$ cat src/rtl/comp_bin_pipe.sv
// rtl/comp_bin_pipe.sv - two-stage N-bit comparator with mode select, valid/ready handshake and result debounce filter
module comp_bin_pipe #(
    parameter  int N        = 8,
    parameter  int CONF_CNT = 4,
    localparam int CW       = $clog2(CONF_CNT + 1)
) (
    input  logic          i_Clk,
    input  logic          i_Rst_n,
    input  logic          i_Clear,
    input  logic          i_Valid,
    output logic          o_Ready,
    input  logic [N-1:0]  i_A,
    input  logic [N-1:0]  i_B,
    input  logic [1:0]    i_Mode,
    output logic          o_Valid,
    input  logic          i_Ready,
    output logic          o_Mayor,
    output logic          o_Igual,
    output logic          o_Menor,
    output logic          o_MayorFilt,
    output logic          o_IgualFilt,
    output logic          o_MenorFilt,
    output logic [CW-1:0] o_Cnt
);

    // Map an operand onto an N+1-bit unsigned key whose ordering matches the selected format.
    // Signed modes flip the MSB so two's-complement order becomes plain unsigned order; the
    // magnitude mode widens by one bit so the most negative value has an exact absolute value.
    function automatic logic [N:0] to_key(input logic [N-1:0] x, input logic [1:0] m);
        logic [N:0] k;
        case (m)
            2'b00:   k = {1'b0, x};
            2'b01,
            2'b10:   k = {1'b0, ~x[N-1], x[N-2:0]};
            default: k = x[N-1] ? ({1'b0, ~x} + {{N{1'b0}}, 1'b1}) : {1'b0, x};
        endcase
        return k;
    endfunction

    logic         adv;
    logic         s1_valid;
    logic [N:0]   s1_a;
    logic [N:0]   s1_b;
    logic [2:0]   rel_new;
    logic         same_rel;
    logic [CW-1:0] cnt_next;

    // Whole pipeline moves when the output slot is empty or being consumed.
    assign adv     = ~o_Valid | i_Ready;
    assign o_Ready = adv;

    // Relation of the stage-1 keys and the next confirmation count if it is loaded.
    always_comb begin
        rel_new  = {s1_a > s1_b, s1_a == s1_b, s1_a < s1_b};
        same_rel = o_Valid && (rel_new == {o_Mayor, o_Igual, o_Menor});
        cnt_next = CW'(1);
        if (same_rel) begin
            cnt_next = (o_Cnt == CW'(CONF_CNT)) ? o_Cnt : o_Cnt + CW'(1);
        end
    end

    // Stage 1: capture the mode-transformed operands.
    always_ff @(posedge i_Clk or negedge i_Rst_n) begin
        if (!i_Rst_n) begin
            s1_valid <= 1'b0;
            s1_a     <= '0;
            s1_b     <= '0;
        end else if (i_Clear) begin
            s1_valid <= 1'b0;
        end else if (adv) begin
            s1_valid <= i_Valid;
            s1_a     <= to_key(i_A, i_Mode);
            s1_b     <= to_key(i_B, i_Mode);
        end
    end

    // Stage 2: register the one-hot relation and update the debounce filter on real results only.
    always_ff @(posedge i_Clk or negedge i_Rst_n) begin
        if (!i_Rst_n) begin
            o_Valid     <= 1'b0;
            o_Mayor     <= 1'b0;
            o_Igual     <= 1'b0;
            o_Menor     <= 1'b0;
            o_Cnt       <= '0;
            o_MayorFilt <= 1'b0;
            o_IgualFilt <= 1'b0;
            o_MenorFilt <= 1'b0;
        end else if (i_Clear) begin
            o_Valid     <= 1'b0;
            o_Cnt       <= '0;
            o_MayorFilt <= 1'b0;
            o_IgualFilt <= 1'b0;
            o_MenorFilt <= 1'b0;
        end else if (adv) begin
            o_Valid <= s1_valid;
            if (s1_valid) begin
                {o_Mayor, o_Igual, o_Menor} <= rel_new;
                o_Cnt <= cnt_next;
                {o_MayorFilt, o_IgualFilt, o_MenorFilt} <=
                    (cnt_next == CW'(CONF_CNT)) ? rel_new : 3'b000;
            end
        end
    end

endmodule

$ cat config.mk
export PLATFORM = ihp-sg13g2
export DESIGN_NAME = comp_bin_pipe
export DESIGN_NICKNAME = d
export VERILOG_FILES = /design/src/rtl/comp_bin_pipe.sv
export SDC_FILE = /design/constraint.sdc
export NUM_CORES = 1
export LEC_CHECK = 0
export ABC_AREA = 1
export BUFFER_PORTS_ARGS = -buffer_cell sg13g2_buf_2
export CELL_PAD_IN_SITES_DETAIL_PLACEMENT = 1
export CELL_PAD_IN_SITES_GLOBAL_PLACEMENT = 1
export CORE_ASPECT_RATIO = 0.8
export CORE_MARGIN = 24
export CORE_UTILIZATION = 43
export DETAILED_ROUTE_END_ITERATION = 6
export HOLD_SLACK_MARGIN = 0.1
export PLACE_DENSITY = 0.86
export SYNTH_ARGS = -nofsm -noshare
export SYNTH_HDL_FRONTEND = slang
export SYNTH_SLANG_ARGS = --single-unit
$ cat constraint.sdc
create_clock -name i_Clk -period 1.3 [get_ports i_Clk]
set_input_delay 0.065 -clock i_Clk [delete_from_list [all_inputs] [get_ports i_Clk]]
set_output_delay 0.065 -clock i_Clk [all_outputs]
set_load 0.01 [all_outputs]
=== After elaboration in Yosys (flattened, before gate mapping) ===
Index checks and enable logic that the tools add are counted.

* Eq/ne operators: 6
* Add/subtract/negate cells: 3
* Magnitude comparators: 2
* Muxes and demuxes: 23
* Bitwise gates (word level): 7
* Reductions and logical operators: 8

{| class="wikitable"
|+ Operators with widths
! cell !! number
|-
| $pmux W9 S2 || 2
|-
| $add A8 B1 Y9 const B || 2
|-
| $mux W3 || 6
|-
| $mux W9 || 2
|-
| $not A8 Y8 || 2
|-
| $mux W1 || 13
|-
| $eq A9 B9 Y1 || 1
|-
| $gt A9 B9 Y1 || 1
|-
| $lt A9 B9 Y1 || 1
|-
| $eq A3 B3 Y1 const B || 2
|-
| $not A1 Y1 || 4
|-
| $reduce_and A2 Y1 || 2
|-
| $reduce_bool A2 Y1 || 2
|-
| $add A3 B1 Y3 const B || 1
|-
| $eq A3 B3 Y1 || 1
|-
| $reduce_and A3 Y1 || 1
|-
| $eq A2 B1 Y1 const B || 1
|-
| $eq A2 B2 Y1 const B || 1
|-
| $logic_not A2 Y1 || 1
|-
| $reduce_or A2 Y1 || 1
|-
| $logic_and A1 B1 Y1 || 1
|-
| $or A1 B1 Y1 || 1
|}

* Logic and storage cells: 60
* Bits of input ports: 23
* Flip-flop bits (word level): 29
* Output and inout bits: 11

=== Logic depth before layout (Yosys ltp) ===
Gate-level depths: netlist of the first run.

* Word-level depth: 9
* Depth in mapped cells: 14
* Mapped depth without buffers: 14

=== Least setup slack after synthesis of the first run ===
OpenSTA, ideal clock, no wires.

* Path kind: reg-to-reg
* Start point: register s1_b[3]
* End point: register o_IgualFilt
* Data arrival time: 0.981 ns
* Data required time: 1.182 ns
* Path slack: 0.201 ns
* Clock period less this slack: 1.099 ns
* Cell stages (with the launch flop): 11
* Library setup time: 0.118 ns
* Buffers on the path: 0
* Cells stage by stage: dfrbpq_1 -> xnor2_1 -> nand2_1 -> nor3_2 -> nand2_2 -> nand2_2 -> nor2b_2 -> nand3_1 -> nor2_2 -> nand3_1 -> nand2_1

* Longest elaborated chain between the ends: 9
* Elaborated cells on any way between the ends: 11
* Those cells by class: 2 x order compare; 3 x eq/ne; 5 x mux; 1 x reduce/logical

{| class="wikitable"
|+ Ends and longest elaborated chain
! what !! line !! source
|-
| from (decl) || 43 || <nowiki>logic [N:0] s1_b;</nowiki>
|-
| from (signal assigned) || 73 || <nowiki>s1_b <= to_key(i_B, i_Mode);</nowiki>
|-
| $lt A9 B9 Y1, or another cell as far along || 54 || <nowiki>rel_new = {s1_a > s1_b, s1_a == s1_b, s1_a < s1_b};</nowiki>
|-
| $eq A3 B3 Y1 || 55 || <nowiki>same_rel = o_Valid && (rel_new == {o_Mayor, o_Igual, o_Menor});</nowiki>
|-
| $logic_and A1 B1 Y1 || 55 ||
|-
| $mux W3 || 57 || <nowiki>if (same_rel) begin</nowiki>
|-
| $eq A3 B3 Y1 || 100 || <nowiki>(cnt_next == CW'(CONF_CNT)) ? rel_new : 3'b000;</nowiki>
|-
| $mux W3 * || 100 ||
|-
| $mux W1 * || 96 || <nowiki>if (s1_valid) begin</nowiki>
|-
| $mux W1 * || 94 || <nowiki>end else if (adv) begin</nowiki>
|-
| $mux W1 * || 88 || <nowiki>end else if (i_Clear) begin</nowiki>
|-
| to (signal assigned) || 99 || <nowiki>{o_MayorFilt, o_IgualFilt, o_MenorFilt} <=</nowiki>
|-
| to (decl) || 21 || <nowiki>output logic o_IgualFilt,</nowiki>
|}

Mark *: on every way between the ends. The rest lies on a longest branch, timed or not. The select of a mux whose other input is x is not followed.
A chain may end at the register's enable or synchronous reset.

=== Worst setup path after layout of the first run ===
* Start point: register s1_b[0]
* End point: register o_Cnt[2]

* Longest elaborated chain between the ends: 7
* Elaborated cells on any way between the ends: 9
* Those cells by class: 2 x order compare; 2 x eq/ne; 4 x mux; 1 x reduce/logical

{| class="wikitable"
|+ Ends and longest elaborated chain
! what !! line !! source
|-
| $lt A9 B9 Y1, or another cell as far along || 54 ||
|-
| $eq A3 B3 Y1 * || 55 ||
|-
| $logic_and A1 B1 Y1 * || 55 ||
|-
| $mux W3 * || 57 ||
|-
| $mux W3 * || 96 ||
|-
| $mux W3 * || 94 ||
|-
| $mux W3 * || 88 ||
|-
| to (signal assigned) || 98 || <nowiki>o_Cnt <= cnt_next;</nowiki>
|-
| to (decl) || 23 || <nowiki>output logic [CW-1:0] o_Cnt</nowiki>
|}

Marks and branches as above.

==> flow_metrics.tcl, run 1 <==
set metrics [dict create \
    post-route-worst-setup-slack_ns -0.0154 \
    synth_top_area_cell "sg13g2_dfrbpq_1" \
    final_cell_count_no_fill 299 \
    detail_route.vias_per_cell 5.44 \
    clock-skew-final_ns 0.00247 \
    row_count 19 \
    reg2regPathDepth 12 \
    boundaryPins 34 \
    place_inst 275 \
    finalWirelength_um 6860 \
    grt_pass1_wl_um 10600 \
    rr_endpoint "o_Cnt[2]" \
    min_period_ns 1.32 \
    max_slew_margin 0.885 \
    ant_nets 0 \
    die_h_um 124 \
    power.ir.vdd_worst_mv 7.61 \
    h_tree_depth 2 \
    detail_route.first_pass.iterations 4 \
    synth_sequential_area_ratio 0.426 \
    numCtsBuffers 5 \
    dp_hpwl_um 5390 \
    cts.path.max_buffers 2 \
    synth_cell_count_leaders "sg13g2_nand2_1, sg13g2_dfrbpq_1, sg13g2_inv_1, sg13g2_nor2_1, sg13g2_a21oi_1" \
    fp.dieArea_um2 17700 \
    initial_core_util 0.455 \
    cts_root_buf "sg13g2_buf_4" \
    worstPathArrival_ns 1.38 \
    grt_usage 0.0520 \
    clock_sinks 27 \
    run_status "finished, violations left" \
    setup.worst_path.start "s1_b[0]" \
    vias 1627 \
    failed_checks "negative setup slack" \
    cp.required_ns 1.37 \
    setup_viol 2 \
    post-synth-top-count-cell "sg13g2_nand2_1" \
    endpoint "o_Cnt[2]" \
    synthCells 230 \
    coreArea_um2 6830 \
    tritoncts "built" \
    rsz0062_at_grt "yes" \
    clk_latency_ns 0.19 \
    area_growth_syn_to_layout_pct 23.0 \
    post_synth_instance_area_um2 3110 \
    antennaDiodeCount 0 \
    first_global_vias 1808 \
    pwr_density_cell_nw_per_um2 542 \
    timing.fmax_mhz 760 \
    ys_top_cells_by_area "sg13g2_dfrbpq_1, sg13g2_nand2_1, sg13g2_a21oi_1" \
    leakage_nw 172 \
    globalplace.congestion 0.463 \
    drv.max_cap_violation_count 0 \
    synth_flop_cell "sg13g2_dfrbpq_1" \
    place_ws_ns -0.0320 \
    critPathLaunchType "flip-flop" \
    portBuffers 33 \
    synth.yosys.warnings 1 \
    dieWidth_um 143 \
    n_tap_cell 0 \
    total_power_mw 2.07 \
    final-max-slew-violation-count 0 \
    finalCoreUtilization 0.560 \
    worstPathMaxFanout 4 \
    tightestPinTransition_ns 0.289 \
    drive_gt1_frac 0.274 \
    ff_latch_area_um2 1340 \
    synthDominantCellAreaShare 0.426 \
    number_of_antenna_violations_at_the_first_check_in_global_routing 0 \
    r2r-start "s1_b[0]" \
    synth.lib_cells_used.distinct 27 \
    pin_count_of_the_biggest_net_entering_global_routing 9 \
    layout.nets 323 \
    drt-initial-drc-count 47 \
    mappedNetlistNets 253 \
    remaining_drc_errors 0 \
    clkSlewWorstSetupHoldPaths_ns 0.05 \
    ys_ff_latch 27 \
    multiInputGateArea_um2 1600 \
    timing_hold_violations_final 0 \
    setup-tns-final_ns -0.0248 \
    hold_removal_path_class "primary input to flip-flop" \
    number_of_max_fanout_violations_in_the_final_report 0 \
    synthesis.area_per_instance_um2 13.5 \
    critical_path_class "flip-flop to flip-flop" \
    r2r_setup_slack_ns -0.02 \
    grt_overflow 0 \
    timing.final.crit_share 1.01 \
    fillerInstances 515 \
    avgRoutedWirePerCell_um 22.9 \
    endpoint_kind "flip-flop" \
]
-- worst max-delay path: stages, from the launching register on --
cell	delay (ns)
sg13g2_dfrbpq_2	0.21
sg13g2_inv_1	0.04
sg13g2_nand2_1	0.05
sg13g2_nand3_1	0.12
sg13g2_nor3_2	0.16
sg13g2_nand2_2	0.11
sg13g2_buf_1	0.09
sg13g2_nand3_1	0.05
sg13g2_buf_2	0.10
sg13g2_nand2_2	0.05
sg13g2_nand2_2	0.03
sg13g2_nand3_1	0.10
sg13g2_a21oi_1	0.09
-- logic make-up (layout without fill, tap and decap cells) --
kind of cell / Yosys count / in the layout / share of synthesized area
xor+xnor: 17 / 17 / 0.0794
compound gates: 36 / 36 / 0.110
buf+inv: 34 / 103 / 0.0660
flops: 27 / 27 / 0.426
simple gates: 116 / 116 / 0.319
-- stage by stage --
step / instance area [um^2] / hold slack, ns
after CTS: 3730 / 0.106
after global placement: 3500 / 0.202
after detailed placement: 3500 / 0.206
after floorplan: 3110 / 0.118
after global routing: 3820 / 0.131
final: 3820 / 0.116
-- final cells by class --
class / count / share of cell area
inverter: 32 / 0.0498
timing repair buffer: 65 / 0.159
clock inverter: 1 / 0.00142
clock buffer: 5 / 0.0190
sequential: 27 / 0.352
multi-input combinational: 169 / 0.419
-- registers in the layout, indices dropped and copies added (netlist names) --
| register | cells |
|---|---|
| o_Cnt | 3 |
| s1_valid | 1 |
| o_MenorFilt | 1 |
| o_Igual | 1 |
| s1_b | 8 |
| s1_a | 8 |
| o_Mayor | 1 |
| o_MayorFilt | 1 |
| o_Valid | 1 |
| o_IgualFilt | 1 |
| o_Menor | 1 |
-- routing by layer --
metal | up-vias | routed length [um] | track usage
Metal3 | 14 | 2840 | 0.0867
Metal2 | 726 | 3870 | 0.124
Metal5 | - | 0 | 0
Metal1 | 887 | - | -
Metal4 | 0 | 140 | 0.00102
-- timing repair --
| action | CTS | global route |
|---|---|---|
| hold buffers | 8 | 0 |
| endpoints found under the hold margin | 10 | 0 |
| pin swaps | 0 | 13 |
| gates resized for setup | 1 | 16 |
| setup buffers | 3 | 7 |
| setup endpoints to repair | 5 | 7 |
-- power breakdown --
group	switching [mW]	internal, mW
registers	0.0652	1.23
logic	0.252	0.202
clock network	0.174	0.145
-- placed cells by master, fill, tap and decap left out, drive strengths merged --
cell	instances
xor2	4
or2	1
nor2b	4
buf	62
a221oi	1
nand2	53
nor2	29
nand3b	1
nor3	4
and2	1
inv	33
a21oi	21
o21ai	11
nor4	1
a22oi	1
a21o	2
nand4	2
dfrbpq	27
nand3	15
xnor2	13
nand2b	5
dlygate4sd3	8
-- how the worst min path moves through the flow --
| stage | start | endpoint | slack (ns) | cells past startpoint |
|---|---|---|---|---|
| floorplan | i_Clear | o_Valid | 0.12 | 1 |
| global placement | i_Clear | o_Valid | 0.20 | 2 |
| detailed placement | i_Clear | o_Valid | 0.21 | 2 |
| CTS | i_A[5] | s1_a[5] | 0.11 | 3 |
| global route | i_A[5] | s1_a[5] | 0.13 | 3 |
| finish | i_A[5] | s1_a[5] | 0.12 | 3 |
Power figures use the tool's default switching activity.
==> run 2: changes to the inputs <==
Settings changed: ABC_AREA 1 to not set, MAX_ROUTING_LAYER set to Metal4.
==> flow_metrics.tcl, run 2 <==
set metrics [dict create \
    run_status "finished, violations left" \
    failed_checks "negative setup slack" \
    grt_overflow 0 \
    dp_hpwl_um 5020 \
    synth_cell_count_leaders "sg13g2_nand2_1, sg13g2_dfrbpq_1, sg13g2_o21ai_1" \
    h_tree_depth 2 \
    synthCells 202 \
    pin_count_of_the_biggest_net_entering_global_routing 9 \
    ant_nets 0 \
    timing.final.crit_share 1.02 \
    globalplace.congestion 0.610 \
    mappedNetlistNets 225 \
    critical_path_class "primary input to flip-flop" \
    power.ir.vdd_worst_mv 3.95 \
    timing.fmax_mhz 755 \
    clk_latency_ns 0.19 \
    post-synth-top-count-cell "sg13g2_nand2_1" \
    setup_viol 1 \
    cts.path.max_buffers 2 \
    cp.required_ns 1.37 \
    synthesis.area_per_instance_um2 14.8 \
    total_metal4_wirelength_after_detailed_routing_um 72 \
    ff_latch_area_um2 1330 \
    worst_hold_path.endpoint "s1_b[4]" \
    top_regs "s1_a x8, s1_b x8, o_Cnt x3" \
    final_cell_count_no_fill 274 \
    reg2regPathDepth 7 \
    clkSlewWorstSetupHoldPaths_ns 0.05 \
    place_inst 250 \
    grt_usage 0.0694 \
    r2r_setup_slack_ns 0.02 \
    worstPathArrival_ns 1.39 \
    worst_hold_startpoint "i_B[4]" \
    drive_gt1_frac 0.182 \
    commonest_non_fill_non_tap_cells_in_the_layout "sg13g2_buf_2, sg13g2_buf_1, sg13g2_nand2_1" \
    multiInputGateArea_um2 1580 \
    max_slew_margin 0.900 \
    initial_core_util 0.447 \
    antennaDiodeCount 0 \
    first_global_vias 1644 \
    tritoncts "built" \
    worstPathMaxFanout 3 \
    synth.lib_cells_used.distinct 25 \
    synth_sequential_area_ratio 0.443 \
    pwr_density_cell_nw_per_um2 542 \
    layout.nets 298 \
    r2r-start "s1_a[7]" \
    post_synth_instance_area_um2 2990 \
    synth_top_area_cell "sg13g2_dfrbpq_1" \
    min_period_ns 1.32 \
    number_of_max_fanout_violations_in_the_final_report 0 \
    grt_pass1_wl_um 10000 \
    n_tap_cell 0 \
    hold_removal_path_class "primary input to flip-flop" \
    synthDominantCellAreaShare 0.443 \
    avgRoutedWirePerCell_um 24.4 \
    count_of_cells_along_the_worst_hold_path 3 \
    row_count 19 \
    area_growth_syn_to_layout_pct 23.7 \
    critPathLaunchType "primary input" \
    leakage_nw 176 \
    rsz0062_at_grt "yes" \
    dieWidth_um 141 \
    drv.max_cap_violation_count 0 \
    finalWirelength_um 6670 \
    synth_flop_cell "sg13g2_dfrbpq_1" \
    ys_ff_latch 27 \
    fp.dieArea_um2 17300 \
    tightestPinTransition_ns 0.251 \
    clock_sinks 27 \
    vias 1610 \
    detail_route.vias_per_cell 5.88 \
    total_power_mw 2.00 \
    endpoint_kind "flip-flop" \
    rr_endpoint "o_Cnt[1]" \
    portBuffers 33 \
    die_h_um 123 \
    detail_route.first_pass.iterations 4 \
    final_common_cell "sg13g2_buf_2" \
    fillerInstances 479 \
    boundaryPins 34 \
    ys_top_cells_by_area "sg13g2_dfrbpq_1, sg13g2_o21ai_1, sg13g2_nand2_1" \
    placement.cell_area_um2 3380 \
    synth.yosys.warnings 1 \
    remaining_drc_errors 0 \
    final-max-slew-violation-count 0 \
    post-route-worst-setup-slack_ns -0.0245 \
    route.layer.metal2.wl_um 3810 \
    drt-initial-drc-count 69 \
    timing_hold_violations_final 0 \
    clock-skew-final_ns 0.00199 \
    numCtsBuffers 5 \
    routed-wl-metal3_um 2790 \
    number_of_antenna_violations_at_the_first_check_in_global_routing 0 \
    coreArea_um2 6690 \
    post-route-cell-area_um2 3690 \
    cts_root_buf "sg13g2_buf_4" \
]
## run 2: power by group
| group | switching [mW] | internal (mW) | total (mW) |
|---|---|---|---|
| registers | 0.0644 | 1.23 | 1.30 |
| logic | 0.194 | 0.193 | 0.388 |
| clock network | 0.173 | 0.145 | 0.318 |
| total | 0.432 | 1.57 | 2.00 |
## run 2: critical path, cell delays in order
cell and delay (ns):
sg13g2_dlygate4sd3_1 0.36, sg13g2_buf_2 0.09, sg13g2_nor2_2 0.06, sg13g2_nand2b_1 0.13, sg13g2_buf_1 0.11, sg13g2_buf_1 0.07, sg13g2_buf_1 0.08, sg13g2_buf_1 0.09
sg13g2_buf_1 0.07, sg13g2_nor2b_1 0.07, sg13g2_xnor2_1 0.10, sg13g2_o21ai_1 0.09
## run 2: cell families after synthesis
family,after synthesis,share of synthesized area
flip-flops,27,0.443
multiplexers,3,0.0182
AO/OA/AOI/OAI,45,0.146
AND/OR/NAND/NOR,91,0.264
buffers and inverters,18,0.0413
XOR/XNOR,18,0.0875
## run 2: worst max path at each step
stage | from | to | slack [ns] | depth (start not counted)
finish | i_A[0] | s1_a[3] | -0.02 | 12
global route | s1_a[6] | o_IgualFilt | -0.1 | 9
CTS | s1_a[4] | o_Cnt[1] | 0.003 | 8
detailed placement | s1_a[7] | o_Cnt[0] | 0.0003 | 7
global placement | s1_a[7] | o_Cnt[0] | 0.04 | 7
floorplan | s1_b[5] | o_IgualFilt | 0.10 | 8
## run 2: metrics by stage
step / TNS [ns] / hold slack (ns) / worst slack [ns] / util
detailed placement: 0 / 0.256 / 0.000295 / 0.506
global route: -0.822 / 0.122 / -0.0962 / 0.552
finish: -0.0245 / 0.112 / -0.0245 / 0.552
global placement: 0 / 0.249 / 0.0383 / 0.506
floorplan: 0 / 0.118 / 0.105 / -
CTS: 0 / 0.107 / 0.00277 / 0.532
## run 2: area by class of cell
type	count	area share
clock inverters	1	0.00147
repair buffers	72	0.173
inverters	12	0.0177
clock buffers	5	0.0196
flip-flops and latches	27	0.360
multi-input cells	157	0.428
## run 2: per-layer routing
metal / global-route usage / vias to the layer above / part of all wire
Metal1: - / 858 / -
Metal2: 0.128 / 735 / 0.57
Metal3: 0.0782 / 17 / 0.42
Metal4: 0 / 0 / 0.011
Metal5: - / - / 0
## run 2: what timing repair did
| item | 4_1_cts | 5_1_grt |
|---|---|---|
| endpoints found under the hold margin | 6 | 0 |
| endpoints found under the setup margin | 1 | 8 |
| setup buffers | 0 | 13 |
| gates resized for setup | 1 | 10 |
| pin swaps | 1 | 19 |
| hold buffers | 6 | 0 |
| cloned | 0 | 0 |
==> run 3: changes to the inputs <==
Settings changed: CTS_BUF_LIST set to sg13g2_buf_4 sg13g2_buf_8 sg13g2_buf_16, PLACE_DENSITY 0.86 to 0.89.
==> flow_metrics.tcl, run 3 (synthesis results as in run 2) <==
set metrics [dict create \
    run_status "finished, final reports clean" \
    setup-tns-final_ns 0 \
    ff_latch_area_um2 1330 \
    tritoncts "built" \
    detail_route.first_pass.iterations 4 \
    die_h_um 123 \
    final-max-slew-violation-count 0 \
    number_of_max_fanout_violations_in_the_final_report 0 \
    grt_usage 0.0719 \
    avgRoutedWirePerCell_um 25.4 \
    fp.dieArea_um2 17300 \
    multiInputGateArea_um2 1580 \
    drt-initial-drc-count 84 \
    portBuffers 33 \
    count_of_cells_along_the_worst_hold_path 3 \
    boundaryPins 34 \
    finalHoldWorstSlack_ns 0.109 \
    endpoint_kind "flip-flop" \
    placement.cell_area_um2 3370 \
    place_ws_ns 0.00296 \
    finalWirelength_um 6710 \
    h_tree_depth 2 \
    timing.final.crit_share 0.984 \
    final_cell_count_no_fill 264 \
    drive_gt1_frac 0.197 \
    ant_nets 0 \
    place_inst 248 \
    fillerInstances 468 \
    globalplace.congestion 0.597 \
    numCtsBuffers 5 \
    clock_sinks 27 \
    worstPathMaxFanout 5 \
    number_of_antenna_violations_at_the_first_check_in_global_routing 0 \
    detail_route.vias_per_cell 5.88 \
    post-route-worst-setup-slack_ns 0.0213 \
    row_count 19 \
    area_growth_syn_to_layout_pct 21.4 \
    layout.nets 288 \
    cp.required_ns 1.37 \
    cts.path.max_buffers 2 \
    grt_overflow 0 \
    max_slew_margin 0.897 \
    dp_hpwl_um 5030 \
    pwr_density_cell_nw_per_um2 556 \
    reg2regPathDepth 8 \
    clkSlewWorstSetupHoldPaths_ns 0.05 \
    grt_pass1_wl_um 10400 \
    n_tap_cell 0 \
    timing.fmax_mhz 782 \
    final_common_cell "sg13g2_buf_2" \
    clk_latency_ns 0.20 \
    first_global_vias 1650 \
    antennaDiodeCount 0 \
    post-route-cell-area_um2 3630 \
    dieWidth_um 141 \
    rsz0062_at_grt "yes" \
    timing_hold_violations_final 0 \
    cts_root_buf "sg13g2_buf_4" \
    hold_removal_path_class "primary input to flip-flop" \
    setup_viol 0 \
    drv.max_cap_violation_count 0 \
    top_regs "s1_a x8, s1_b x8, o_Cnt x3" \
    power.ir.vdd_worst_mv 4.02 \
    min_period_ns 1.28 \
    commonest_non_fill_non_tap_cells_in_the_layout "sg13g2_buf_2, sg13g2_nand2_1, sg13g2_o21ai_1, sg13g2_dfrbpq_1, sg13g2_buf_1" \
    coreArea_um2 6690 \
    initial_core_util 0.447 \
    remaining_drc_errors 0 \
    leakage_nw 183 \
    clock-skew-final_ns 0.00479 \
    critical_path_class "flip-flop to flip-flop" \
    worstPathArrival_ns 1.35 \
    pin_count_of_the_biggest_net_entering_global_routing 9 \
    tightestPinTransition_ns 0.259 \
    critPathLaunchType "flip-flop" \
    vias 1553 \
]
[run 3: where the power goes]
part           switching (mW)  internal, mW
clock network           0.182         0.145
logic                   0.193         0.194
registers              0.0671          1.23
[run 3: path summary, 6_finish.rpt]
check | to | slack (ns) | startpoint
setup / recovery | o_MayorFilt | 0.02 | s1_b[3]
hold / removal | s1_a[1] | 0.11 | i_A[1]
setup reg to reg | o_MayorFilt | 0.02 | s1_b[3]
hold reg to reg | o_MayorFilt | 0.29 | o_MayorFilt
max in group asynchronous | o_Cnt[0] | 0.84 | i_Rst_n
min in group asynchronous | s1_b[3] | 0.12 | i_Rst_n
[run 3: layout make-up]
cell class | instances | area share
multi-input cells | 157 | 0.437
inverters | 12 | 0.0180
flip-flops and latches | 27 | 0.366
clock inverters | 1 | 0.00150
clock buffers | 5 | 0.0200
repair buffers | 62 | 0.158
[run 3: worst max-delay path: stages, from the launching register on]
cell and delay [ns]:
sg13g2_dfrbpq_2 0.21, sg13g2_nand2b_1 0.10, sg13g2_nand2_1 0.09, sg13g2_a221oi_1 0.15, sg13g2_a221oi_1 0.10, sg13g2_buf_2 0.11, sg13g2_or4_1 0.16, sg13g2_a21o_1 0.14
sg13g2_o21ai_1 0.09
[run 3: through the flow]
stage | util | total power, mW
5_1_grt | 0.542 | 2.11
3_5_place_dp | 0.504 | 1.66
4_1_cts | 0.531 | 2.00
6_report | 0.542 | 2.02
2_1_floorplan | - | 1.53
3_3_place_gp | 0.504 | 1.65
[run 3: metal layers]
layer,wire [um],track usage,vias to the layer above
Metal1,-,-,838
Metal5,0,-,-
Metal3,2760,0.0817,16
Metal2,3860,0.131,699
Metal4,89,0,0
[run 3: timing repair]
item / 4_1_cts / 5_1_grt
hold buffers: 6 / 0
gates resized for setup: 2 / 10
setup buffers: 0 / 4
endpoints found under the setup margin: 5 / 15
pin swaps: 0 / 11
endpoints found under the hold margin: 6 / 0
gates cloned: 0 / 0
